**src/rtl/serial_adder_pkg.sv**
```systemverilog
// Shared types and constants for the bit-serial adder.
package serial_adder_pkg;

  localparam int unsigned DEFAULT_WIDTH = 8;

  typedef enum logic [1:0] {
    IDLE = 2'd0,
    RUN  = 2'd1,
    DONE = 2'd2
  } state_t;

  // Bit counter must represent 0..WIDTH without wrapping.
  function automatic int unsigned cnt_width(input int unsigned w);
    return $clog2(w + 1);
  endfunction

endpackage

```
**src/rtl/serial_adder_full_adder.sv**
```systemverilog
// Single-bit full adder cell used as the per-bit stage of the serial adder.
module serial_adder_full_adder (
  input  logic in0,
  input  logic in1,
  input  logic in2,
  output logic out,
  output logic cout
);

  assign out  = in0 ^ in1 ^ in2;
  assign cout = (in0 & in1) | (in2 & (in0 ^ in1));

endmodule

```
**src/rtl/serial_adder.sv**
```systemverilog
// Bit-serial ripple adder: one full-adder cell, one operand bit per clock.
// Optional subtract mode via `define SERIAL_ADDER_SUB_EN (adds the sub port).
module serial_adder
  import serial_adder_pkg::*;
#(
  parameter int unsigned WIDTH = DEFAULT_WIDTH
) (
  input  logic             clk,
  input  logic             rst_n,
  input  logic             start,
`ifdef SERIAL_ADDER_SUB_EN
  input  logic             sub,
`endif
  input  logic [WIDTH-1:0] a,
  input  logic [WIDTH-1:0] b,
  input  logic             cin,
  output logic             busy,
  output logic             done,
  output logic [WIDTH-1:0] sum,
  output logic             cout,
  output logic             ovf
);

  localparam int unsigned CW = cnt_width(WIDTH);

  state_t           state;
  logic [CW-1:0]    cnt;
  logic             carry;
  logic [WIDTH-1:0] a_sh;
  logic [WIDTH-1:0] b_sh;
  logic [WIDTH-1:0] sum_sh;
  logic             fa_out;
  logic             fa_cout;
  logic [WIDTH-1:0] sum_next;
  logic [WIDTH-1:0] b_load;
  logic             carry_load;

  serial_adder_full_adder u_fa (
    .in0  (a_sh[0]),
    .in1  (b_sh[0]),
    .in2  (carry),
    .out  (fa_out),
    .cout (fa_cout)
  );

  // Result bits enter from the MSB side so bit 0 lands at index 0 after WIDTH shifts.
  assign sum_next = {fa_out, sum_sh[WIDTH-1:1]};

`ifdef SERIAL_ADDER_SUB_EN
  assign b_load     = sub ? ~b : b;
  assign carry_load = sub | cin;
`else
  assign b_load     = b;
  assign carry_load = cin;
`endif

  always_ff @(posedge clk) begin
    if (!rst_n) begin
      state  <= IDLE;
      cnt    <= '0;
      carry  <= 1'b0;
      a_sh   <= '0;
      b_sh   <= '0;
      sum_sh <= '0;
      sum    <= '0;
      cout   <= 1'b0;
      ovf    <= 1'b0;
      busy   <= 1'b0;
      done   <= 1'b0;
    end else begin
      case (state)
        IDLE: begin
          done <= 1'b0;
          if (start) begin
            a_sh  <= a;
            b_sh  <= b_load;
            carry <= carry_load;
            cnt   <= '0;
            busy  <= 1'b1;
            state <= RUN;
          end
        end
        RUN: begin
          sum_sh <= sum_next;
          a_sh   <= a_sh >> 1;
          b_sh   <= b_sh >> 1;
          carry  <= fa_cout;
          cnt    <= cnt + CW'(1);
          if (cnt == CW'(WIDTH - 1)) begin
            sum   <= sum_next;
            cout  <= fa_cout;
            ovf   <= carry ^ fa_cout;
            done  <= 1'b1;
            busy  <= 1'b0;
            state <= DONE;
          end
        end
        DONE: begin
          done  <= 1'b0;
          state <= IDLE;
        end
        default: begin
          busy  <= 1'b0;
          done  <= 1'b0;
          state <= IDLE;
        end
      endcase
    end
  end

endmodule
```
**config.mk**
```make
export PLATFORM = asap7
export DESIGN_NAME = serial_adder
export DESIGN_NICKNAME = d
export VERILOG_FILES = /design/src/rtl/serial_adder_pkg.sv /design/src/rtl/serial_adder_full_adder.sv /design/src/rtl/serial_adder.sv
export SDC_FILE = /design/constraint.sdc
export NUM_CORES = 1
export LEC_CHECK = 0
export BUFFER_PORTS_ARGS = -buffer_cell BUFx4_ASAP7_75t_R
export CORE_MARGIN = 1.5
export CORE_UTILIZATION = 40
export CORNER = TC
export DETAILED_ROUTE_END_ITERATION = 10
export GPL_TIMING_DRIVEN = 0
export PLACE_DENSITY = 0.63
export SETUP_SLACK_MARGIN = 2.0
export SYNTH_ARGS = -nofsm -noshare
export SYNTH_HDL_FRONTEND = slang
export SYNTH_HIERARCHICAL = 1
export SYNTH_MINIMUM_KEEP_SIZE = 0
export SYNTH_SLANG_ARGS = --single-unit
```
**constraint.sdc**
```tcl
# times in ps, capacitances in fF
create_clock -name clk -period 220 [get_ports clk]
set_input_delay 44 -clock clk [delete_from_list [all_inputs] [get_ports clk]]
set_output_delay 44 -clock clk [all_outputs]
set_load 0.5 [all_outputs]
```
==> impl_results.md, run 1 <==
- Status: completed
- Leakage power: 31.76 nW
- Area leader, netlist: DFFHQNx1
- GRT Residual Overflow: 0
- Sequential share of the synthesized area: 0.4308
- Max transition margin: 0.7966
- Share of cells above drive strength 1: 0.4777
- Slowest CP cell: DFFHQNx2
- DRT iter0 DRCs: 23
- Area of the multi-input gates: 13.38 um2
- Number of distinct library cells after synthesis: 29
- Fillers: about 370
- Post-synth top area share: 0.4308
- Maximum VDD drop: 0.002918 V
- Port Buffers: 30
- First-pass GRT wire length: just under 800 um
- CP Capture Type: flop
- Buf+Inv Stages, Crit Path: 2
- Core area: 67.80 um2
- Synth Instances: 200
- Detailed Route WL: 488 um
- Pwr Density: 14230 nW/um2
- Max incr delay on CP: 72 ps
- Initial Util: 0.4194
- TritonCTS clock tree: built
- Area contributors post-synth: DFFHQNx1 43%, AOI221x1 10%, NAND2x1 8.9%
- Vias in the first global route: between 1500 and 2000
- Final Setup Violations: 0
- # rows: 30
- Average cell area after synthesis: about 0.14 um2
- Min-delay worst type: input pin to flop
- H-tree depth: 2
- Worst-margin pin slew: 65.10 ps
- Hold buffers post-CTS: 0
- Via count: ~1900
- Syn Std Cell Area: 28.43 um2
- Data arrival, critical path: 257 ps
- # IOs: 32
- Max cap viols: 0
- Yosys warns: 33
- Unrepaired setup endpoints after global routing: true
- Final slew viol count: 0
- Routability congestion estimate: 0.5037
- Die area: 130.6 um2
- Wirelength per Cell: 1.590 um
- FF+latch count, synth: 42
- Clk_skew: between 4 and 5 ps
- Crit path cell chain: INVx3 -> AND5x2 -> BUFx2 -> OA211x2
- Clock-pin slew on the worst setup and hold paths: a little over 40 ps
- Pre-antenna DRT Iters: 2
- Horiz. Die Dim: 11.43 um
- Nets@finish: roughly 270
- Die H: ~11 um
- Antenna-violating nets left: 0
- TritonCTS buffer count: 5
- Worst endpoint required time: approximately 260 ps
- R2r setup slk: 7 ps
- Synth cell count leaders: 42 x DFFHQNx1, 29 x NAND2x1, 24 x INVx1, 23 x OA21x2, 18 x OA211x2
- Detail-routed via count per cell: between 6 and 7
- Crit path kind: flop to flop
- Most frequent cell after synthesis: DFFHQNx1
- Tcrit/Tclk final: 0.9663
- Most used DFF post-synth: DFFHQNx1
- Latest clock arrival within the worst-skew pair: 55 ps
- Fin. Hold Viols: 0
- Setup_tns: 0 ps
- Mapped Nets: 221
- Max Freq: 4704 MHz
- Final Power: 0.0005007 W
- Area growth, synth to finish: 23.74%
- TritonCTS Sinks: 42
- Root Buffer: BUFx2
- Fin crit period: 212.6 ps
- Setup crit start kind: flop
- Maximum fanout along the worst path: 10
- Async S/R FF share, synth: 0
- Total GRT Usage: 0.04534
- Register area: between 10 and 15 um2
- Crit-path leading delay family: flip-flops
- Dpl hpwl: approximately 360 um
- # diodes: 0
- DRC: 0
- Clock tree buffer depth: 2
- Largest net degree at the start of global routing: 14
## layout by cell type, fill, tap and decap left out, drive strengths merged, types with 3 or more instances in the layout
| master | instances |
|---|---|
| OR3 | 4 |
| AND3 | 3 |
| NAND2 | 29 |
| INV | 28 |
| BUF | 61 |
| OA21 | 23 |
| AOI221 | 14 |
| OA211 | 18 |
| AO21 | 5 |
| DFFHQN | 42 |
| NOR2 | 5 |
| AND2 | 5 |
## worst reg2reg max path, stage by stage, from the launching register on
cell,delay [ps]
DFFHQNx2,72
INVx3,21
AND5x2,44
BUFx2,32
OA211x2,34
## layout make-up
| class | count | share of cell area |
|---|---|---|
| Buffer | 13 | 0.03937 |
| Tap cell | 60 | 0.04973 |
| Sequential cell | 42 | 0.3485 |
| Inverter | 28 | 0.03813 |
| Clock buffer | 8 | 0.03191 |
| Multi-Input combinational cell | 116 | 0.3804 |
| Timing Repair Buffer | 40 | 0.1119 |
## what timing repair did
| item | CTS | global route |
|---|---|---|
| gates resized for setup | 1 | 2 |
| pin swaps | 2 | 4 |
| setup buffers | 5 | 5 |
| endpoints found under the setup margin | 33 | 14 |
## registers in the layout, summed over array words and instances (netlist names)
name / cells
a_sh: 8
b_sh: 8
busy: 1
carry: 1
cnt: 4
cout: 1
done: 1
ovf: 1
state: 2
sum: 8
sum_sh: 7
## cells by family (layout without fill, tap and decap cells)
group	Yosys count	in the layout	synth area share
AO/OA/AOI/OAI	64	64	0.2913
buffers and inverters	42	89	0.09846
XOR/XNOR	1	1	0.005641
adder cells (fa/ha/maj)	1	1	0.007179
flip-flops	42	42	0.4308
AND/OR/NAND/NOR	50	50	0.1667
## where the power goes
part	total [W]	internal [W]	switching, W
sequential	0.000248	0.000239	0.00000900
clock	0.000173	0.0000953	0.0000777
combinational	0.0000798	0.0000419	0.0000379
total	0.000501	0.000376	0.000125
## routing by layer
layer	GRT usage	vias up	wire length, um
M1	-	776	-
M6	0	0	0
M3	0.08110	89	214
M4	0.02152	17	42
M7	0	-	0
M2	0.1035	1013	212
M5	0.01665	0	18
## per-stage QoR
| step | setup slack (ps) | hold slack [ps] | cells | utilization | area (um2) |
|---|---|---|---|---|---|
| 5_1_grt | 2.196 | 15.77 | 307 | 0.5189 | 35.18 |
| 3_3_place_gp | -14.35 | 60.74 | 290 | 0.4903 | 33.24 |
| 2_1_floorplan | -1.606 | 56.58 | 200 | - | 28.43 |
| 6_report | 7.423 | 18.54 | 307 | 0.5189 | 35.18 |
| 4_1_cts | 4.059 | 17.38 | 303 | 0.5135 | 34.82 |
| 3_5_place_dp | -12.66 | 60.34 | 290 | 0.4903 | 33.24 |
## path summary, 6_finish.rpt
kind / from / to / cells past startpoint
worst min-delay path: a[6] / a_sh[6] / 3
worst min register to register: done / done / 1
worst max register to register: state[0] / cout / 4
worst max-delay path: state[0] / cout / 4
(Power assumes the default switching activity.)
==> inputs of run 2 (changes only) <==
--- a/config.mk
+++ b/config.mk
@@ -11,6 +11,7 @@
 export CORNER = TC
 export DETAILED_ROUTE_END_ITERATION = 10
 export GPL_TIMING_DRIVEN = 0
+export MAX_ROUTING_LAYER = M5
 export PLACE_DENSITY = 0.63
 export SETUP_SLACK_MARGIN = 2.0
 export SYNTH_ARGS = -nofsm -noshare
==> run 2 against run 1 <==
Against the previous run: combinational power barely moved; clock power barely moved; worst setup slack got worse by 1.5 ps; sequential cell count did not move; worst hold slack improved by 0.15 ps; first-iteration DRC count did not move; die area did not move; via count fell by 0.69%; critical path type unchanged; largest power group unchanged; global-route usage rose by 1.4 points; sequential power barely moved.
==> impl_results.md, run 2 (synthesis results as in run 1) <==
- Tcrit/Tclk final: 0.9732 (was 0.9663)
- Largest net degree at the start of global routing: 14 (unchanged)
- Via count: 1882 (was 1895)
- Fin crit period: 214.1 ps (was 212.6 ps)
- Root Buffer: BUFx2 (unchanged)
- CP Capture Type: flop (unchanged)
- Worst endpoint required time: 264 ps (about the same)
- TritonCTS Sinks: 42 (unchanged)
- Routability congestion estimate: 0.5455 (was 0.5037)
- # diodes: 0 (unchanged)
- Worst-margin pin slew: 65.10 ps (unchanged)
- Core area: 67.80 um2 (unchanged)
- H-tree depth: 2 (unchanged)
- R2R cell count: 5 (was 4)
- Commonest non-fill, non-tap cell in the layout: DFFHQNx1 (unchanged)
- Min-delay worst type: input pin to flop (unchanged)
- Vias in the first global route: 1729 (was 1721)
- Final Power: 0.0005004 W (was 0.0005007 W)
- Maximum fanout along the worst path: 10 (unchanged)
- Max Freq: 4671 MHz (was 4704 MHz)
- Clock tree buffer depth: 2 (unchanged)
- Most frequent cells in the layout: 41 x DFFHQNx1, 30 x BUFx4, 29 x NAND2x1, 23 x INVx1, 23 x OA21x2 (unchanged)
- GRT M3 Usage: 0.08041 (was 0.08110)
- Status: completed (unchanged)
- Crit path kind: flop to flop (unchanged)
- Detail-routed via count per cell: 6.130 (was 6.173)
- Nets@finish: 267 (unchanged)
- Hold Path Cell Cnt: 3 (unchanged)
- Initial Util: 0.4194 (unchanged)
- Register area: 12.26 um2 (unchanged)
- Pwr Density: 14220 nW/um2 (was 14230 nW/um2)
- DP Area: 33.24 um2 (unchanged)
- DRC: 0 (unchanged)
- Clk_skew: 4.804 ps (was 4.784 ps)
- Pre-CTS setup slack: -12.73 ps (was -12.66 ps)
- Final slew viol count: 0 (unchanged)
- Setup crit start: cnt[0] (was state[0])
- Final Instance Area: 35.20 um2 (was 35.18 um2)
- Worst reg2reg endpoint: cnt[3] (was cout)
- Maximum VDD drop: 0.002917 V (was 0.002918 V)
- Share of cells above drive strength 1: 0.4777 (unchanged)
- Fillers: 374 (unchanged)
- Start point of the worst hold path: a[6] (unchanged)
- Leakage power: 31.79 nW (was 31.76 nW)
- Fin. Hold Viols: 0 (unchanged)
- M4 Track Usage GR: 0.01644 (was 0.02152)
- Worst reg2reg path startpoint: cnt[0] (was state[0])
- GRT M2 Usage: 0.1076 (was 0.1035)
- WHS Endpoint: a_sh[6] (unchanged)
- Pre-antenna DRT Iters: 2 (unchanged)
- TritonCTS buffer count: 5 (unchanged)
- Final WS setup: 5.900 ps (was 7.423 ps)
- Max transition margin: 0.7966 (unchanged)
- Port Buffers: 30 (unchanged)
- R2r setup slk: 6 ps (was 7 ps)
- GRT busiest layer: M2 (unchanged)
- Setup_tns: 0 ps (unchanged)
- Horiz. Die Dim: 11.43 um (unchanged)
- Detailed Route WL: 485 um (was 488 um)
- GRT Residual Overflow: 0 (unchanged)
- # IOs: 32 (unchanged)
- Die H: 11.43 um (unchanged)
- Final core utilization: 0.5191 (was 0.5189)
- Total GRT Usage: 0.05884 (was 0.04534)
- Max cap viols: 0 (unchanged)
- Unrepaired setup endpoints after global routing: true (unchanged)
- Hold buffers post-CTS: 0 (unchanged)
- Clock-pin slew on the worst setup and hold paths: 41 ps (about the same)
- Dpl hpwl: 360.8 um (unchanged)
- Setup crit start kind: flop (unchanged)
- Final Setup Violations: 0 (unchanged)
- Latest clock arrival within the worst-skew pair: 54 ps (was 55 ps)
- Largest regs: a_sh x8, b_sh x8, sum x8 (unchanged)
- Antenna-violating nets left: 0 (unchanged)
- DRT iter0 DRCs: 23 (unchanged)
- Data arrival, critical path: 258 ps (was 257 ps)
- # rows: 30 (unchanged)
- Die area: 130.6 um2 (unchanged)
- Area of the multi-input gates: 13.38 um2 (unchanged)
- Wirelength per Cell: 1.580 um (was 1.590 um)
- TritonCTS clock tree: built (unchanged)
- First-pass GRT wire length: 787 um (was 789 um)
- Area growth, synth to finish: 23.79% (was 23.74%)
[run 2: cell count changes in the layout (fill, tap and decap cells not counted)]
cell	before	now
BUFx2	12	11
BUFx3	11	12
[run 2: layout make-up]
cell class | count | area share
inverters | 28 | 0.03811
multi-input cells | 116 | 0.3803
flip-flops and latches | 42 | 0.3484
plain buffers | 13 | 0.03977
clock buffers | 8 | 0.03190
well taps | 60 | 0.04971
repair buffers | 40 | 0.1118
[run 2: power breakdown]
group,leakage [nW],total [W],switching [W],internal [W]
registers,9.45,0.000248,0.00000901,0.000239
logic,20.8,0.0000800,0.0000379,0.0000421
clock network,1.50,0.000173,0.0000773,0.0000953
[run 2: worst max path at each step]
stage | endpoint | slack [ps]
5_1_grt | cnt[3] | 1
6_report | cnt[3] | 6
2_1_floorplan | cnt[1] | -2
3_5_place_dp | cnt[1] | -13
3_3_place_gp | cnt[1] | -14
4_1_cts | sum[7] | 4
[run 2: per-stage QoR]
stage	hold WS, ps	std cells
after floorplan	56.58	200
after CTS	17.37	303
final	18.70	307
after global routing	15.77	307
after global placement	60.75	290
after detailed placement	60.35	290
[run 2: layer usage]
| layer | up-vias | share of wire | wire (um) |
|---|---|---|---|
| M7 | - | 0 | 0 |
| M6 | 0 | 0 | 0 |
| M3 | 77 | 0.44 | 212 |
| M5 | 0 | 0.041 | 20 |
| M1 | 776 | - | - |
| M4 | 17 | 0.058 | 28 |
| M2 | 1012 | 0.46 | 223 |
[run 2: worst max-delay path, stage by stage, from the launching register on]
cell,delay [ps]
DFFHQNx1,75
NOR2x2,17
AND5x2,44
BUFx6f,24
AO32x1,26
AO21x2,17
[run 2: what timing repair did]
action	4_1_cts	5_1_grt
gates resized for setup	1	3
setup endpoints to repair	33	13
pin swaps	2	3
setup buffers	5	5
==> inputs of run 3 (changes only) <==
--- a/config.mk
+++ b/config.mk
@@ -5,6 +5,7 @@
 export SDC_FILE = /design/constraint.sdc
 export NUM_CORES = 1
 export LEC_CHECK = 0
+export ABC_AREA = 1
 export BUFFER_PORTS_ARGS = -buffer_cell BUFx4_ASAP7_75t_R
 export CORE_MARGIN = 1.5
 export CORE_UTILIZATION = 40
==> run 3 against run 2 <==
Against the previous run: sequential power barely moved; largest cell class unchanged; count of clock-buffer cells in the layout fell by 1; maximum frequency rose by 0.39%; synthesized cell count rose by 24%; largest power group unchanged.
==> impl_results.md, run 3 <==
- Status: completed (unchanged)
- Fin. Hold Viols: 0 (unchanged)
- H-tree depth: 2 (unchanged)
- TritonCTS Sinks: 42 (unchanged)
- Most frequent cells in the layout: 42 x AOI21x1, 41 x DFFHQNx1, 36 x INVx1, 31 x BUFx4, 28 x OAI21x1 (was 41 x DFFHQNx1, 30 x BUFx4, 29 x NAND2x1, 23 x INVx1, 23 x OA21x2)
- Switching part of the total power: 0.2864 (was 0.2482)
- Clk_skew: 4.601 ps (was 4.804 ps)
- Crit path kind: flop to flop (unchanged)
- Post-synth top area share: 0.3725 (was 0.4308)
- Die H: 12.07 um (was 11.43 um)
- Fin crit period: 213.3 ps (was 214.1 ps)
- Async S/R FF share, synth: 0 (unchanged)
- Synth cell count leaders: 42 x AOI21x1, 42 x DFFHQNx1, 39 x INVx1, 28 x OAI21x1, 23 x NOR2x1 (was 42 x DFFHQNx1, 29 x NAND2x1, 24 x INVx1, 23 x OA21x2, 18 x OA211x2)
- Commonest non-fill, non-tap cell in the layout: AOI21x1 (was DFFHQNx1)
- Clock tree buffer depth: 2 (unchanged)
- Unrepaired setup endpoints after global routing: true (unchanged)
- Antenna-violating nets left: 0 (unchanged)
- Initial Util: 0.4092 (was 0.4194)
- Crit-path leading delay family: flip-flops (unchanged)
- Setup crit start kind: flop (unchanged)
- Setup_tns: 0 ps (unchanged)
- Routability congestion estimate: 0.5063 (was 0.5455)
- Pre-antenna DRT Iters: 3 (was 2)
- Mapped Nets: 269 (was 221)
- DRT iter0 DRCs: 29 (was 23)
- Tcrit/Tclk final: 0.9694 (was 0.9732)
- Maximum VDD drop: 0.003429 V (was 0.002917 V)
- Gate power share: 0.207 (was 0.160)
- Latest clock arrival within the worst-skew pair: 55 ps (was 54 ps)
- First-pass GRT wire length: 905 um (was 787 um)
- TritonCTS buffer count: 5 (unchanged)
- Clock-pin slew on the worst setup and hold paths: 40 ps (was 41 ps)
- FF+latch count, synth: 42 (unchanged)
- CP Capture Type: flop (unchanged)
- Sequential share of the synthesized area: 0.3725 (was 0.4308)
- Buf+Inv Stages, Crit Path: 2 (was 1)
- Max transition margin: 0.7882 (was 0.7966)
- Final Setup Violations: 0 (unchanged)
- Pwr Density: 12410 nW/um2 (was 14220 nW/um2)
- Maximum fanout along the worst path: 2 (was 10)
- Worst reg2reg path startpoint: carry (was cnt[0])
- Start point of the worst hold path: b[3] (was a[6])
- Port Buffers: 31 (was 30)
- Reg power frac: 0.506 (was 0.495)
- Syn Std Cell Area: 32.88 um2 (was 28.43 um2)
- Vias in the first global route: 2050 (was 1729)
- Synth Instances: 248 (was 200)
- Detailed Route WL: 533 um (was 485 um)
- Total GRT Usage: 0.06061 (was 0.05884)
- Die area: 145.6 um2 (was 130.6 um2)
- Yosys warns: 33 (unchanged)
- Average cell area after synthesis: 0.1326 um2 (was 0.1422 um2)
- Worst endpoint required time: 263 ps (was 264 ps)
- Area growth, synth to finish: 19.29% (was 23.79%)
- Largest regs: a_sh x8, b_sh x8, sum x8 (unchanged)
- Fillers: 448 (was 374)
- Crit path cell chain: INVx2 -> FAx1 -> INVx3 -> OR3x1 -> OAI21x1 -> NOR2x1 (was NOR2x2 -> AND5x2 -> BUFx6f -> AO32x1 -> AO21x2)
- Horiz. Die Dim: 12.07 um (was 11.43 um)
- Area leader, netlist: DFFHQNx1 (unchanged)
- GRT Residual Overflow: 0 (unchanged)
- # IOs: 32 (unchanged)
- Setup crit start: carry (was cnt[0])
- DRC: 0 (unchanged)
- Data arrival, critical path: 256 ps (was 258 ps)
- Core area: 80.35 um2 (was 67.80 um2)
- Number of distinct library cells after synthesis: 26 (was 29)
- Max incr delay on CP: 64 ps (was 75 ps)
- Most used DFF post-synth: DFFHQNx1 (unchanged)
- Final slew viol count: 0 (unchanged)
- Clock network fraction of total power: 0.287 (was 0.345)
- Detail-routed via count per cell: 5.700 (was 6.130)
- # diodes: 0 (unchanged)
- Switching Power: 0.0001393 W (was 0.0001242 W)
- Worst-margin pin slew: 67.79 ps (was 65.10 ps)
- Dpl hpwl: 407.8 um (was 360.8 um)
- Min-delay worst type: input pin to flop (unchanged)
- Area contributors post-synth: DFFHQNx1 37%, AOI21x1 15%, OAI21x1 9.9% (was DFFHQNx1 43%, AOI221x1 10%, NAND2x1 8.9%)
- Nets@finish: 311 (was 267)
- TritonCTS clock tree: built (unchanged)
- Max cap viols: 0 (unchanged)
- Int Power: 0.0003472 W (was 0.0003761 W)
- Register area: 12.26 um2 (unchanged)
- Via count: 2035 (was 1882)
- Slowest CP cell: DFFHQNx1 (unchanged)
- Root Buffer: BUFx2 (unchanged)
- Largest net degree at the start of global routing: 14 (unchanged)
- Wirelength per Cell: 1.493 um (was 1.580 um)
- # rows: 33 (was 30)
- Area of the multi-input gates: 16.23 um2 (was 13.38 um2)
- Share of cells above drive strength 1: 0.3265 (was 0.4777)
- Max Freq: 4689 MHz (was 4671 MHz)
- Final Power: 0.0004866 W (was 0.0005004 W)
- Leakage power: 34.50 nW (was 31.79 nW)
-- run 3: changes by cell type in the layout (fill, tap and decap cells not counted), moves of 5 or more --
| cell | change |
|---|---|
| NAND2x1 | -22 |
| AOI21x1 | +41 |
| OA211x2 | -18 |
| NAND3x1 | +9 |
| AOI221x1 | -14 |
| INVx1 | +13 |
| BUFx3 | -5 |
| NOR2x1 | +20 |
| OAI21x1 | +27 |
-- run 3: kinds of logic (layout without fill, tap and decap cells) --
family	Yosys count	after routing	synth area share
buffers and inverters	61	104	0.1339
AO/OA/AOI/OAI	94	94	0.3264
AND/OR/NAND/NOR	49	49	0.1561
adder cells (fa/ha/maj)	1	1	0.006208
flip-flops	42	42	0.3725
XOR/XNOR	1	1	0.004878
-- run 3: final cells by class --
class	count	share of cell area
clock inverters	1	0.001859
well taps	66	0.04907
clock buffers	7	0.01970
multi-input cells	145	0.4138
plain buffers	17	0.05985
flip-flops and latches	42	0.3126
inverters	44	0.05353
repair buffers	35	0.08959
-- run 3: tightest hold or removal path, delay by kind of cell --
kind                   cells  cell delay [ps]
buffers and inverters      1               22
AO/OA/AOI/OAI              2               20
-- run 3: metrics by stage --
stage / hold slack (ps) / instance area [um2] / utilization / worst slack, ps / std cells
floorplan: 52.14 / 32.88 / - / 10.30 / 248
global placement: 61.48 / 37.97 / 0.4725 / 1.003 / 345
detailed placement: 61.08 / 37.97 / 0.4725 / 0.8637 / 345
CTS: 9.889 / 38.93 / 0.4845 / 2.948 / 354
global route: 7.646 / 39.22 / 0.4881 / -0.2054 / 357
finish: 10.34 / 39.22 / 0.4881 / 6.722 / 357
-- run 3: timing repair --
item,4_1_cts,5_1_grt
setup buffers,1,3
endpoints found under the hold margin,0,0
hold buffers,0,0
endpoints found under the setup margin,13,20
gates resized for setup,2,2
pin swaps,1,3
-- run 3: power groups by stage --
| stage | Clock (W) | Combinational (W) | Sequential (W) |
|---|---|---|---|
| floorplan | 0 | 0.0000805 | 0.000256 |
| global placement | 0 | 0.0000983 | 0.000256 |
| detailed placement | 0 | 0.0000988 | 0.000256 |
| CTS | 0.000142 | 0.0000998 | 0.000246 |
| global route | 0.000149 | 0.000106 | 0.000247 |
| finish | 0.000140 | 0.000101 | 0.000246 |
-- run 3: path summary, 6_finish.rpt --
| path | end | slack, ps | cells after the start |
|---|---|---|---|
| hold reg to reg | done | 61 | 1 |
| setup reg to reg | sum[7] | 7 | 6 |
| setup / recovery | sum[7] | 7 | 6 |
| hold / removal | b_sh[3] | 10 | 3 |
-- run 3: layer usage --
metal | track usage | vias up | routed length (um)
M6 | - | 0 | 0
M5 | 0.01503 | 0 | 21
M3 | 0.08739 | 75 | 247
M1 | - | 874 | -
M7 | - | - | 0
M4 | 0.01838 | 18 | 32
M2 | 0.1065 | 1068 | 232
